===== config.mk =====
export PLATFORM = asap7
export DESIGN_NAME = clk_rst_ctrl
export DESIGN_NICKNAME = d
export VERILOG_FILES = /design/src/rtl/clk_rst_ctrl_pkg.sv /design/src/rtl/btn_debounce.sv /design/src/rtl/clk_rst_ctrl.sv
export SDC_FILE = /design/constraint.sdc
export NUM_CORES = 1
export LEC_CHECK = 0
export BUFFER_PORTS_ARGS = -buffer_cell BUFx2_ASAP7_75t_R
export CORE_MARGIN = 3
export CORE_UTILIZATION = 40
export CORNER = TC
export DETAILED_ROUTE_END_ITERATION = 12
export PLACE_DENSITY = 0.65
export SLEW_MARGIN = 10
export SYNTH_ARGS = -nofsm -noshare
export SYNTH_HDL_FRONTEND = slang
export SYNTH_SLANG_ARGS = --single-unit

===== constraint.sdc =====
# times in ps, capacitances in fF
create_clock -name clk -period 745 [get_ports clk]
set_input_delay 0 -clock clk [delete_from_list [all_inputs] [get_ports clk]]
set_output_delay 0 -clock clk [all_outputs]
set_load 2 [all_outputs]

===== src/rtl/clk_rst_ctrl_pkg.sv =====
`timescale 1ns/1ps
`default_nettype none
// ============================================================================
//  Module      : clk_rst_ctrl_pkg
//  Description : Shared helpers for the CPU clock-enable / reset / run-control
//                block. Provides the counter-width helper used to size the
//                divider, reset sequencer and debounce counters.
//  Ports       : none (package)
//  Revision    : 1.0 - initial release
// ============================================================================
package clk_rst_ctrl_pkg;

    // Width needed to hold the values 0..n-1. A one-state counter still
    // gets a single bit so that every counter is a legal vector.
    function automatic int cnt_width(input int n);
        return (n <= 1) ? 1 : $clog2(n);
    endfunction

endpackage : clk_rst_ctrl_pkg
`default_nettype wire


===== src/rtl/btn_debounce.sv =====
`timescale 1ns/1ps
`default_nettype none
// ============================================================================
//  Module      : btn_debounce
//  Description : Synchronises a raw asynchronous button, normalises it so
//                that 1 means pressed, and accepts a new level only after it
//                has been held for DEBOUNCE_CYCLES consecutive clocks.
//                Emits a one-cycle pulse when the accepted level becomes
//                pressed; releases produce no pulse.
//  Ports       : clk         - system clock
//                reset       - synchronous active-high reset
//                btn_in      - raw button input (asynchronous)
//                pressed     - debounced level, 1 = pressed
//                press_pulse - one-cycle strobe on accepted press
//  Revision    : 1.0 - initial release
// ============================================================================
module btn_debounce
    import clk_rst_ctrl_pkg::*;
#(
    parameter int DEBOUNCE_CYCLES = 50000,
    parameter bit ACTIVE_LOW      = 1'b1
) (
    input  logic clk,
    input  logic reset,
    input  logic btn_in,
    output logic pressed,
    output logic press_pulse
);

    localparam int               CNT_W    = cnt_width(DEBOUNCE_CYCLES);
    localparam logic [CNT_W-1:0] CNT_LAST = CNT_W'(DEBOUNCE_CYCLES - 1);
    // Raw pin level of a released button.
    localparam logic             RELEASED_RAW = ACTIVE_LOW;

    logic             r_sync1_q;
    logic             r_sync2_q;
    logic             r_stable_q;
    logic             r_pulse_q;
    logic [CNT_W-1:0] r_cnt_q;

    logic             w_sync1_d;
    logic             w_sync2_d;
    logic             w_stable_d;
    logic             w_pulse_d;
    logic [CNT_W-1:0] w_cnt_d;
    logic             w_level;

    // Synchronised level with polarity folded out: 1 = pressed.
    assign w_level = r_sync2_q ^ ACTIVE_LOW;

    always_comb begin
        w_sync1_d  = btn_in;
        w_sync2_d  = r_sync1_q;
        w_stable_d = r_stable_q;
        w_pulse_d  = 1'b0;
        w_cnt_d    = '0;
        if (w_level != r_stable_q) begin
            if (r_cnt_q == CNT_LAST) begin
                // Held long enough: accept it. The counter returns to zero
                // because the levels agree again from the next cycle.
                w_stable_d = w_level;
                w_pulse_d  = w_level;
            end else begin
                w_cnt_d = r_cnt_q + 1'b1;
            end
        end
    end

    always_ff @(posedge clk) begin
        if (reset) begin
            r_sync1_q  <= RELEASED_RAW;
            r_sync2_q  <= RELEASED_RAW;
            r_stable_q <= 1'b0;
            r_pulse_q  <= 1'b0;
            r_cnt_q    <= '0;
        end else begin
            r_sync1_q  <= w_sync1_d;
            r_sync2_q  <= w_sync2_d;
            r_stable_q <= w_stable_d;
            r_pulse_q  <= w_pulse_d;
            r_cnt_q    <= w_cnt_d;
        end
    end

    assign pressed     = r_stable_q;
    assign press_pulse = r_pulse_q;

endmodule : btn_debounce
`default_nettype wire


===== src/rtl/clk_rst_ctrl.sv =====
`timescale 1ns/1ps
`default_nettype none
// ============================================================================
//  Module      : clk_rst_ctrl
//  Description : CPU clock-enable, reset-sequencing and run-control block.
//                Everything runs in the system clock domain: a divider makes
//                the tick strobe, a sequencer stretches cpu_reset over
//                RESET_TICKS ticks, and three debounced buttons provide
//                pause/run toggle, single step and manual CPU reset.
//  Ports       : clk          - system clock
//                reset        - synchronous active-high block reset
//                btn_pause    - raw button, toggles run/pause
//                btn_step     - raw button, single step while paused
//                btn_reset    - raw button, restarts the CPU reset sequence
//                cpu_ce       - one-cycle CPU clock-enable strobe
//                cpu_reset    - CPU reset, active high
//                tick         - raw divider strobe, never gated
//                running      - 1 = free-running, 0 = paused
//                step_pending - step accepted but not yet issued
//  Revision    : 1.0 - initial release
// ============================================================================
module clk_rst_ctrl
    import clk_rst_ctrl_pkg::*;
#(
    parameter int SYS_CLK         = 50000000,
    parameter int CLK_OUT         = 1000000,
    parameter int RESET_TICKS     = 255,
    parameter int DEBOUNCE_CYCLES = 50000,
    parameter bit BTN_ACTIVE_LOW  = 1'b1,
    parameter bit RUN_AT_RESET    = 1'b1
) (
    input  logic clk,
    input  logic reset,
    input  logic btn_pause,
    input  logic btn_step,
    input  logic btn_reset,
    output logic cpu_ce,
    output logic cpu_reset,
    output logic tick,
    output logic running,
    output logic step_pending
);

    localparam int DIV   = SYS_CLK / CLK_OUT;
    localparam int DIV_W = cnt_width(DIV);
    localparam int RST_W = cnt_width(RESET_TICKS + 1);

    localparam logic [DIV_W-1:0] DIV_LAST = DIV_W'(DIV - 1);
    localparam logic [RST_W-1:0] RST_LAST = RST_W'(RESET_TICKS - 1);

    // ------------------------------------------------------------------
    // Button conditioning
    // ------------------------------------------------------------------
    logic w_pause_pulse;
    logic w_step_pulse;
    logic w_reset_pulse;
    logic w_pause_level;
    logic w_step_level;
    logic w_reset_level;
    // Only press events drive run control; the held levels are not needed.
    logic w_unused_levels;

    assign w_unused_levels = w_pause_level ^ w_step_level ^ w_reset_level;

    btn_debounce #(
        .DEBOUNCE_CYCLES (DEBOUNCE_CYCLES),
        .ACTIVE_LOW      (BTN_ACTIVE_LOW)
    ) u_db_pause (
        .clk         (clk),
        .reset       (reset),
        .btn_in      (btn_pause),
        .pressed     (w_pause_level),
        .press_pulse (w_pause_pulse)
    );

    btn_debounce #(
        .DEBOUNCE_CYCLES (DEBOUNCE_CYCLES),
        .ACTIVE_LOW      (BTN_ACTIVE_LOW)
    ) u_db_step (
        .clk         (clk),
        .reset       (reset),
        .btn_in      (btn_step),
        .pressed     (w_step_level),
        .press_pulse (w_step_pulse)
    );

    btn_debounce #(
        .DEBOUNCE_CYCLES (DEBOUNCE_CYCLES),
        .ACTIVE_LOW      (BTN_ACTIVE_LOW)
    ) u_db_reset (
        .clk         (clk),
        .reset       (reset),
        .btn_in      (btn_reset),
        .pressed     (w_reset_level),
        .press_pulse (w_reset_pulse)
    );

    // ------------------------------------------------------------------
    // State
    // ------------------------------------------------------------------
    logic [DIV_W-1:0] r_div_q;
    logic             r_tick_q;
    logic [RST_W-1:0] r_rst_cnt_q;
    logic             r_cpu_reset_q;
    logic             r_running_q;
    logic             r_step_pending_q;

    logic [DIV_W-1:0] w_div_d;
    logic             w_tick_d;
    logic [RST_W-1:0] w_rst_cnt_d;
    logic             w_cpu_reset_d;
    logic             w_running_d;
    logic             w_step_pending_d;
    logic             w_step_fire;

    // Tick is registered off the next count so it is high exactly while
    // the counter holds DIV-1.
    always_comb begin
        w_div_d  = (r_div_q == DIV_LAST) ? '0 : r_div_q + 1'b1;
        w_tick_d = (w_div_d == DIV_LAST);
    end

    // Reset sequencer: a button press restarts the count even mid-sequence
    // and takes priority over a coincident tick.
    always_comb begin
        w_rst_cnt_d   = r_rst_cnt_q;
        w_cpu_reset_d = r_cpu_reset_q;
        if (w_reset_pulse) begin
            w_rst_cnt_d   = '0;
            w_cpu_reset_d = 1'b1;
        end else if (r_cpu_reset_q && r_tick_q) begin
            if (r_rst_cnt_q == RST_LAST) begin
                w_cpu_reset_d = 1'b0;
            end
            w_rst_cnt_d = r_rst_cnt_q + 1'b1;
        end
    end

    // A pending step is consumed only when it is the sole reason the
    // enable fires; during reset or while running it stays queued.
    assign w_step_fire = r_tick_q & r_step_pending_q & ~r_cpu_reset_q & ~r_running_q;

    // Run control: pause and reset presses both discard a pending step,
    // so a step press in the same cycle as either is dropped.
    always_comb begin
        w_running_d      = r_running_q ^ w_pause_pulse;
        w_step_pending_d = r_step_pending_q;
        if (w_reset_pulse || w_pause_pulse) begin
            w_step_pending_d = 1'b0;
        end else if (w_step_fire) begin
            w_step_pending_d = 1'b0;
        end else if (w_step_pulse && !r_running_q && !r_step_pending_q) begin
            w_step_pending_d = 1'b1;
        end
    end

    always_ff @(posedge clk) begin
        if (reset) begin
            r_div_q          <= '0;
            r_tick_q         <= 1'b0;
            r_rst_cnt_q      <= '0;
            r_cpu_reset_q    <= 1'b1;
            r_running_q      <= RUN_AT_RESET;
            r_step_pending_q <= 1'b0;
        end else begin
            r_div_q          <= w_div_d;
            r_tick_q         <= w_tick_d;
            r_rst_cnt_q      <= w_rst_cnt_d;
            r_cpu_reset_q    <= w_cpu_reset_d;
            r_running_q      <= w_running_d;
            r_step_pending_q <= w_step_pending_d;
        end
    end

    // Gated enable built only from flops, so it is as clean as tick.
    // The CPU always sees edges during reset, even while paused.
    assign cpu_ce       = r_tick_q & (r_cpu_reset_q | r_running_q | r_step_pending_q);
    assign cpu_reset    = r_cpu_reset_q;
    assign tick         = r_tick_q;
    assign running      = r_running_q;
    assign step_pending = r_step_pending_q;

endmodule : clk_rst_ctrl
`default_nettype wire


==> results of run 1 <==
-- logic make-up after synthesis --
group,Yosys count,synth area share [%]
compound gates,36,8.392
xor+xnor,20,6.508
buf+inv,34,4.211
flops,78,45.94
simple gates,180,34.95
-- timing repair --
item,4_1_cts,5_1_grt
hold buffers,12,0
hold endpoints to repair,8,0
setup buffers,0,0
-- flip-flops by register name, summed over array words and instances (netlist names), 6 cells and up --
| register | count |
|---|---|
| u_db_pause.r_cnt_q | 16 |
| u_db_reset.r_cnt_q | 16 |
| u_db_step.r_cnt_q | 16 |
| r_rst_cnt_q | 8 |
| r_div_q | 6 |
-- through the flow --
| step | cells | setup WS (ps) | area (sq um) |
|---|---|---|---|
| 6_report | 452 | 423.3 | 54.24 |
| 5_1_grt | 452 | 414.9 | 54.24 |
| 4_1_cts | 452 | 423.3 | 54.24 |
| 3_5_place_dp | 425 | 427.6 | 51.38 |
| 3_3_place_gp | 425 | 430.9 | 51.38 |
| 2_1_floorplan | 348 | 487.2 | 49.51 |
-- where the power goes --
part	switching [mW]	internal, mW
logic	0.00245	0.00279
clock network	0.0417	0.0484
registers	0.00107	0.124
-- worst max-delay path by stage --
stage                        endpoint  slack, ps  cells after the start                  start
6_report       u_db_reset.r_cnt_q[10]        423                      4  u_db_reset.r_cnt_q[0]
3_5_place_dp   u_db_reset.r_cnt_q[10]        428                      4  u_db_reset.r_cnt_q[0]
5_1_grt        u_db_reset.r_cnt_q[10]        415                      4  u_db_reset.r_cnt_q[0]
4_1_cts        u_db_reset.r_cnt_q[14]        423                      4  u_db_reset.r_cnt_q[0]
3_3_place_gp   u_db_reset.r_cnt_q[10]        431                      4  u_db_reset.r_cnt_q[0]
2_1_floorplan   u_db_step.r_cnt_q[11]        487                      5   u_db_step.r_cnt_q[0]
-- tightest hold or removal path: cells and delay by family --
family	cells	cell delay, ps
and+or+nand+nor	1	14
buffers and inverters	3	63
-- per-layer routing --
layer / part of all wire (%) / GRT usage [%]
M6: 0 / 0
M7: 0 / 0
M3: 48 / 5.763
M2: 44 / 6.724
M4: 5.9 / 1.667
M5: 1.7 / 0.6740
-- area by class of cell --
class                           instances  area (sq um)  share of cell area (%)
Multi-Input combinational cell        236         24.68                   45.51
Sequential cell                        78         22.74                   41.94
Tap cell                               80         2.333                   4.301
Clock buffer                           14         1.910                   3.522
Timing Repair Buffer                   21         1.531                   2.823
Inverter                               22        0.9623                   1.774
Clock inverter                          1       0.07290                  0.1344
-- cell usage after synthesis (all sizes together) (2+ instances only) --
cell type,instances
DFFHQN,78
AND3,39
NAND2,28
OR4,27
OR3,25
INV,22
OAI21,22
AND2,17
AND4,15
BUF,12
XOR2,12
OR2,11
XNOR2,8
OA211,7
OR5,7
NOR2,6
NOR3,4
AO21,3
AOI21,2
==> results.sh, run 1 <==
export IMPL_ant_nets=0
export IMPL_hold_ws_ps=0.8185
export IMPL_cts_buffer_depth=2
export IMPL_n_fill_cell=608
export IMPL_fp_dieW_microns=17.13
export IMPL_cp_arrival_ps=383
export IMPL_synth_nets=353
export IMPL_p_leak_nw=47.65
export IMPL_wl_m4_microns=42
export IMPL_max_vdd_ir_drop_mv=2.901
export IMPL_vias=3012
export IMPL_power_density_nw_per_um2=4067
export IMPL_dp_hpwl_microns=499.8
export IMPL_clock_sinks=78
export IMPL_h_tree_depth=3
export IMPL_r2r_start="u_db_reset.r_cnt_q[0]"
export IMPL_cp_max_fo=16
export IMPL_clkSlewWorstSetupHoldPaths_ps=23
export IMPL_run_status="complete, no violations"
export IMPL_critical_path_top_delay_family="simple AND/OR/NAND/NOR gates"
export IMPL_slew_headroom_pct=64.17
export IMPL_worst_setup_path_type="reg -> reg"
export IMPL_power_mw=0.2206
export IMPL_cts_buffers=9
export IMPL_synth_main_ff_cell="DFFHQNx1"
export IMPL_slowest_delay_ps=74
export IMPL_finalMaxSlewViolations=0
export IMPL_final_common_cell="DFFHQNx1"
export IMPL_die_h_microns=17.13
export IMPL_grt_pass1_vias=2835
export IMPL_wl_per_cell_microns=1.564
export IMPL_finalSetupTns_ps=0
export IMPL_worstMarginPinSlew_ps=114.7
export IMPL_reg2reg_to="u_db_reset.r_cnt_q[10]"
export IMPL_m3_length_microns=339
export IMPL_syn_to_final_growth_pct=9.540
export IMPL_clk_insertion_delay_late_ps=65
export IMPL_max_freq_ghz=3.108
export IMPL_end_kind="flip-flop"
export IMPL_reg2regPathDepth=4
export IMPL_gp_congestion=0.4919
export IMPL_row_count=40
export IMPL_cap_viol_max_count=0
export IMPL_whs_path_depth=4
export IMPL_final_hold_viol_count=0
export IMPL_layout_common_cells="78 x DFFHQNx1, 33 x AND3x1, 28 x NAND2x1"
export IMPL_grt_first_pass_wirelength_mm=1.246
export IMPL_track_usage_pct=3.043
export IMPL_period_minus_slack_ps=321.7
export IMPL_setup_viol=0
export IMPL_post_route_period_util_pct=43.18
export IMPL_cpMaxStageDelayCell="OR4x1"
export IMPL_hold_start="reset"
export IMPL_synth_area_sq_um=49.51
export IMPL_fin_worst_skew_ps=4.573
export IMPL_grt_max_degree=17
export IMPL_ctsRootBufferMaster="BUFx4"
export IMPL_layout_drive_gt1_share_pct=27.15
export IMPL_required_ps=806
export IMPL_start_util_pct=41.41
export IMPL_globalRouteOverflowTotal=0
export IMPL_regToRegSetupSlack_ps=423
export IMPL_rsz0062_at_grt="no"
export IMPL_holdPathEnd="u_db_step.press_pulse"
export IMPL_viasPerCell=6.664
export IMPL_m2Wirelength_microns=312
export IMPL_portBuffers=9
export IMPL_finalNetCount=373
export IMPL_totalWireLength_microns=707
export IMPL_cp_num_buf_inv=0
export IMPL_yosys_warnings=1
export IMPL_io_pins=10
export IMPL_yosys_area_top_type="DFFHQNx1"
export IMPL_die_area_sq_um=293.3
export IMPL_crit_chain="OR4x1, OR4x1, OA211x2, OA211x2"
export IMPL_ctsResizeCount=0
export IMPL_dr_pass1_iters=3
export IMPL_ys_seq_area_share_pct=45.94
export IMPL_synth_cell_type_count=29
export IMPL_n_antenna_cell=0
export IMPL_core_area_sq_um=119.6
export IMPL_worstHoldPathType="in -> reg"
export IMPL_fin_util_pct=45.37
export IMPL_startpoint_type="flip-flop"
export IMPL_drt_iter0_drc=97
export IMPL_cts_tree="done"
export IMPL_synth_avg_cell_area_sq_um=0.1423
export IMPL_synthTopCellsByArea="DFFHQNx1 46%, AND3x1 5.8%, OAI21x1 5.2%"
export IMPL_async_flop_share_pct=0
export IMPL_drc=0
export IMPL_ys_ff_latch=78
export IMPL_synth_top_cell_area_share_pct=45.94
export IMPL_postSynthCellCount=348
Note: power is estimated with default switching activity, not from simulation.
==> run 2, diff against run 1 <==
==> constraint.sdc (replaced) <==
# times in ps, capacitances in fF
create_clock -name clk -period 320 [get_ports clk]
set_input_delay 0 -clock clk [delete_from_list [all_inputs] [get_ports clk]]
set_output_delay 0 -clock clk [all_outputs]
set_load 2 [all_outputs]
==> run 2 against run 1 <==
Worst setup slack got worse by 390 ps. Via count rose by 0.86%. Core utilization up 0.95 points. Die area unchanged. Largest cell class unchanged. Global-route usage down 0.077 points.
==> results.sh, run 2 (synthesized netlist as in run 1, its figures left out) <==
export IMPL_power_mw=0.5798
export IMPL_period_minus_slack_ps=286.3
export IMPL_run_status="complete, no violations"
export IMPL_rsz0062_at_grt="no"
export IMPL_die_area_sq_um=293.3
export IMPL_wl_per_cell_microns=1.569
export IMPL_globalRouteOverflowTotal=0
export IMPL_worstMarginPinSlew_ps=115.4
export IMPL_die_h_microns=17.13
export IMPL_max_freq_ghz=3.493
export IMPL_start_util_pct=41.41
export IMPL_io_pins=10
export IMPL_post_route_period_util_pct=89.46
export IMPL_viasPerCell=6.648
export IMPL_fin_worst_skew_ps=4.119
export IMPL_required_ps=379
export IMPL_switching_share_pct=19.05
export IMPL_clk_insertion_delay_late_ps=64
export IMPL_setup_slack_ps=33.73
export IMPL_finalSetupTns_ps=0
export IMPL_crit_chain="OR4x1, OR4x1, OA211x2, OA211x2"
export IMPL_drc=0
export IMPL_cts_buffers=9
export IMPL_cp_max_fo=16
export IMPL_cp_arrival_ps=345
export IMPL_ant_nets=0
export IMPL_h_tree_depth=3
export IMPL_row_count=40
export IMPL_place_ws_ps=38.67
export IMPL_layout_drive_gt1_share_pct=28.12
export IMPL_clockPowerShare_pct=47.6
export IMPL_clkSlewWorstSetupHoldPaths_ps=25
export IMPL_finalNetCount=377
export IMPL_dp_hpwl_microns=504.6
export IMPL_core_area_sq_um=119.6
export IMPL_finalMaxSlewViolations=0
export IMPL_gp_congestion=0.4857
export IMPL_startpoint_type="flip-flop"
export IMPL_p_leak_nw=49.64
export IMPL_clock_sinks=78
export IMPL_worst_setup_path_type="reg -> reg"
export IMPL_track_usage_pct=2.966
export IMPL_slowest_delay_ps=73
export IMPL_p_int_mw=0.4693
export IMPL_fin_util_pct=46.32
export IMPL_grt_max_degree=17
export IMPL_drt_iter0_drc=69
export IMPL_cap_viol_max_count=0
export IMPL_final_hold_viol_count=0
export IMPL_end_kind="flip-flop"
export IMPL_slew_headroom_pct=63.93
export IMPL_ctsRootBufferMaster="BUFx4"
export IMPL_hold_ws_ps=7.770
export IMPL_pwr_share_comb_pct=2.2
export IMPL_p_seq_share_pct=50.2
export IMPL_fp_dieW_microns=17.13
export IMPL_top_regs="u_db_pause.r_cnt_q (16), u_db_reset.r_cnt_q (16), u_db_step.r_cnt_q (16)"
export IMPL_final_common_cell="DFFHQNx1"
export IMPL_cts_tree="done"
export IMPL_layout_common_cells="78 x DFFHQNx1, 33 x AND3x1, 28 x NAND2x1"
export IMPL_setup_viol=0
export IMPL_syn_to_final_growth_pct=11.84
export IMPL_n_fill_cell=576
export IMPL_cpMaxStageDelayCell="DFFHQNx1"
export IMPL_power_density_nw_per_um2=10470
export IMPL_n_antenna_cell=0
export IMPL_cts_setup_buffers=0
export IMPL_worstHoldPathType="in -> reg"
export IMPL_grt_first_pass_wirelength_mm=1.206
export IMPL_max_vdd_ir_drop_mv=7.564
export IMPL_vias=3038
export IMPL_portBuffers=9
export IMPL_net_switching_power_mw=0.1104
export IMPL_grt_pass1_vias=2765
export IMPL_dr_pass1_iters=3
export IMPL_cts_buffer_depth=2
export IMPL_totalWireLength_microns=717
run 2: cell types whose count changed in the layout (fill, tap and decap cells not counted), sizes merged:
cell	before	now
BUF	35	40
run 2: worst max-delay path, delay by kind of cell (launching register included):
family / cells / cell delay [ps]
AND/OR/NAND/NOR: 2 / 93
AO/OA/AOI/OAI: 2 / 114
flip-flops: 1 / 73
run 2: final timing paths:
kind	to	depth (start not counted)	slack, ps	start
max	u_db_reset.r_cnt_q[14]	4	34	u_db_reset.r_cnt_q[0]
min	u_db_pause.r_sync1_q	5	8	btn_pause
max reg2reg	u_db_reset.r_cnt_q[14]	4	34	u_db_reset.r_cnt_q[0]
min reg2reg	u_db_step.r_sync2_q	1	42	u_db_step.r_sync1_q
run 2: metrics by stage:
stage / cell area, sq um / std cells
4_1_cts: 55.37 / 457
3_3_place_gp: 51.64 / 428
6_report: 55.37 / 457
3_5_place_dp: 51.64 / 428
5_1_grt: 55.37 / 457
2_1_floorplan: 49.51 / 348
run 2: layer usage:
layer	wire, microns	vias to the layer above	track usage, %
M7	0	-	0
M6	0	0	0
M5	16	0	0.9383
M4	48	15	1.563
M3	346	85	5.585
M2	305	1660	6.402
M1	-	1278	-
run 2: area by class of cell:
type | count | area (sq um) | share of cell area [%]
Clock buffer | 15 | 2.712 | 4.897
Sequential cell | 78 | 22.74 | 41.07
Clock inverter | 1 | 0.07290 | 0.1316
Multi-Input combinational cell | 236 | 24.68 | 44.58
Timing Repair Buffer | 25 | 1.866 | 3.370
Tap cell | 80 | 2.333 | 4.213
Inverter | 22 | 0.9623 | 1.738
run 2: power groups by stage:
stage | registers [mW] | logic [mW] | clock network [mW]
after floorplan | 0.303 | 0.00903 | 0
after global placement | 0.304 | 0.0103 | 0
after detailed placement | 0.304 | 0.0104 | 0
after CTS | 0.291 | 0.0129 | 0.279
after global routing | 0.291 | 0.0136 | 0.287
final | 0.291 | 0.0128 | 0.276
run 2: what timing repair did:
| action | CTS | global route |
|---|---|---|
| hold endpoints to repair | 10 | 0 |
| hold buffers | 13 | 0 |
| resized for setup | 0 | 0 |
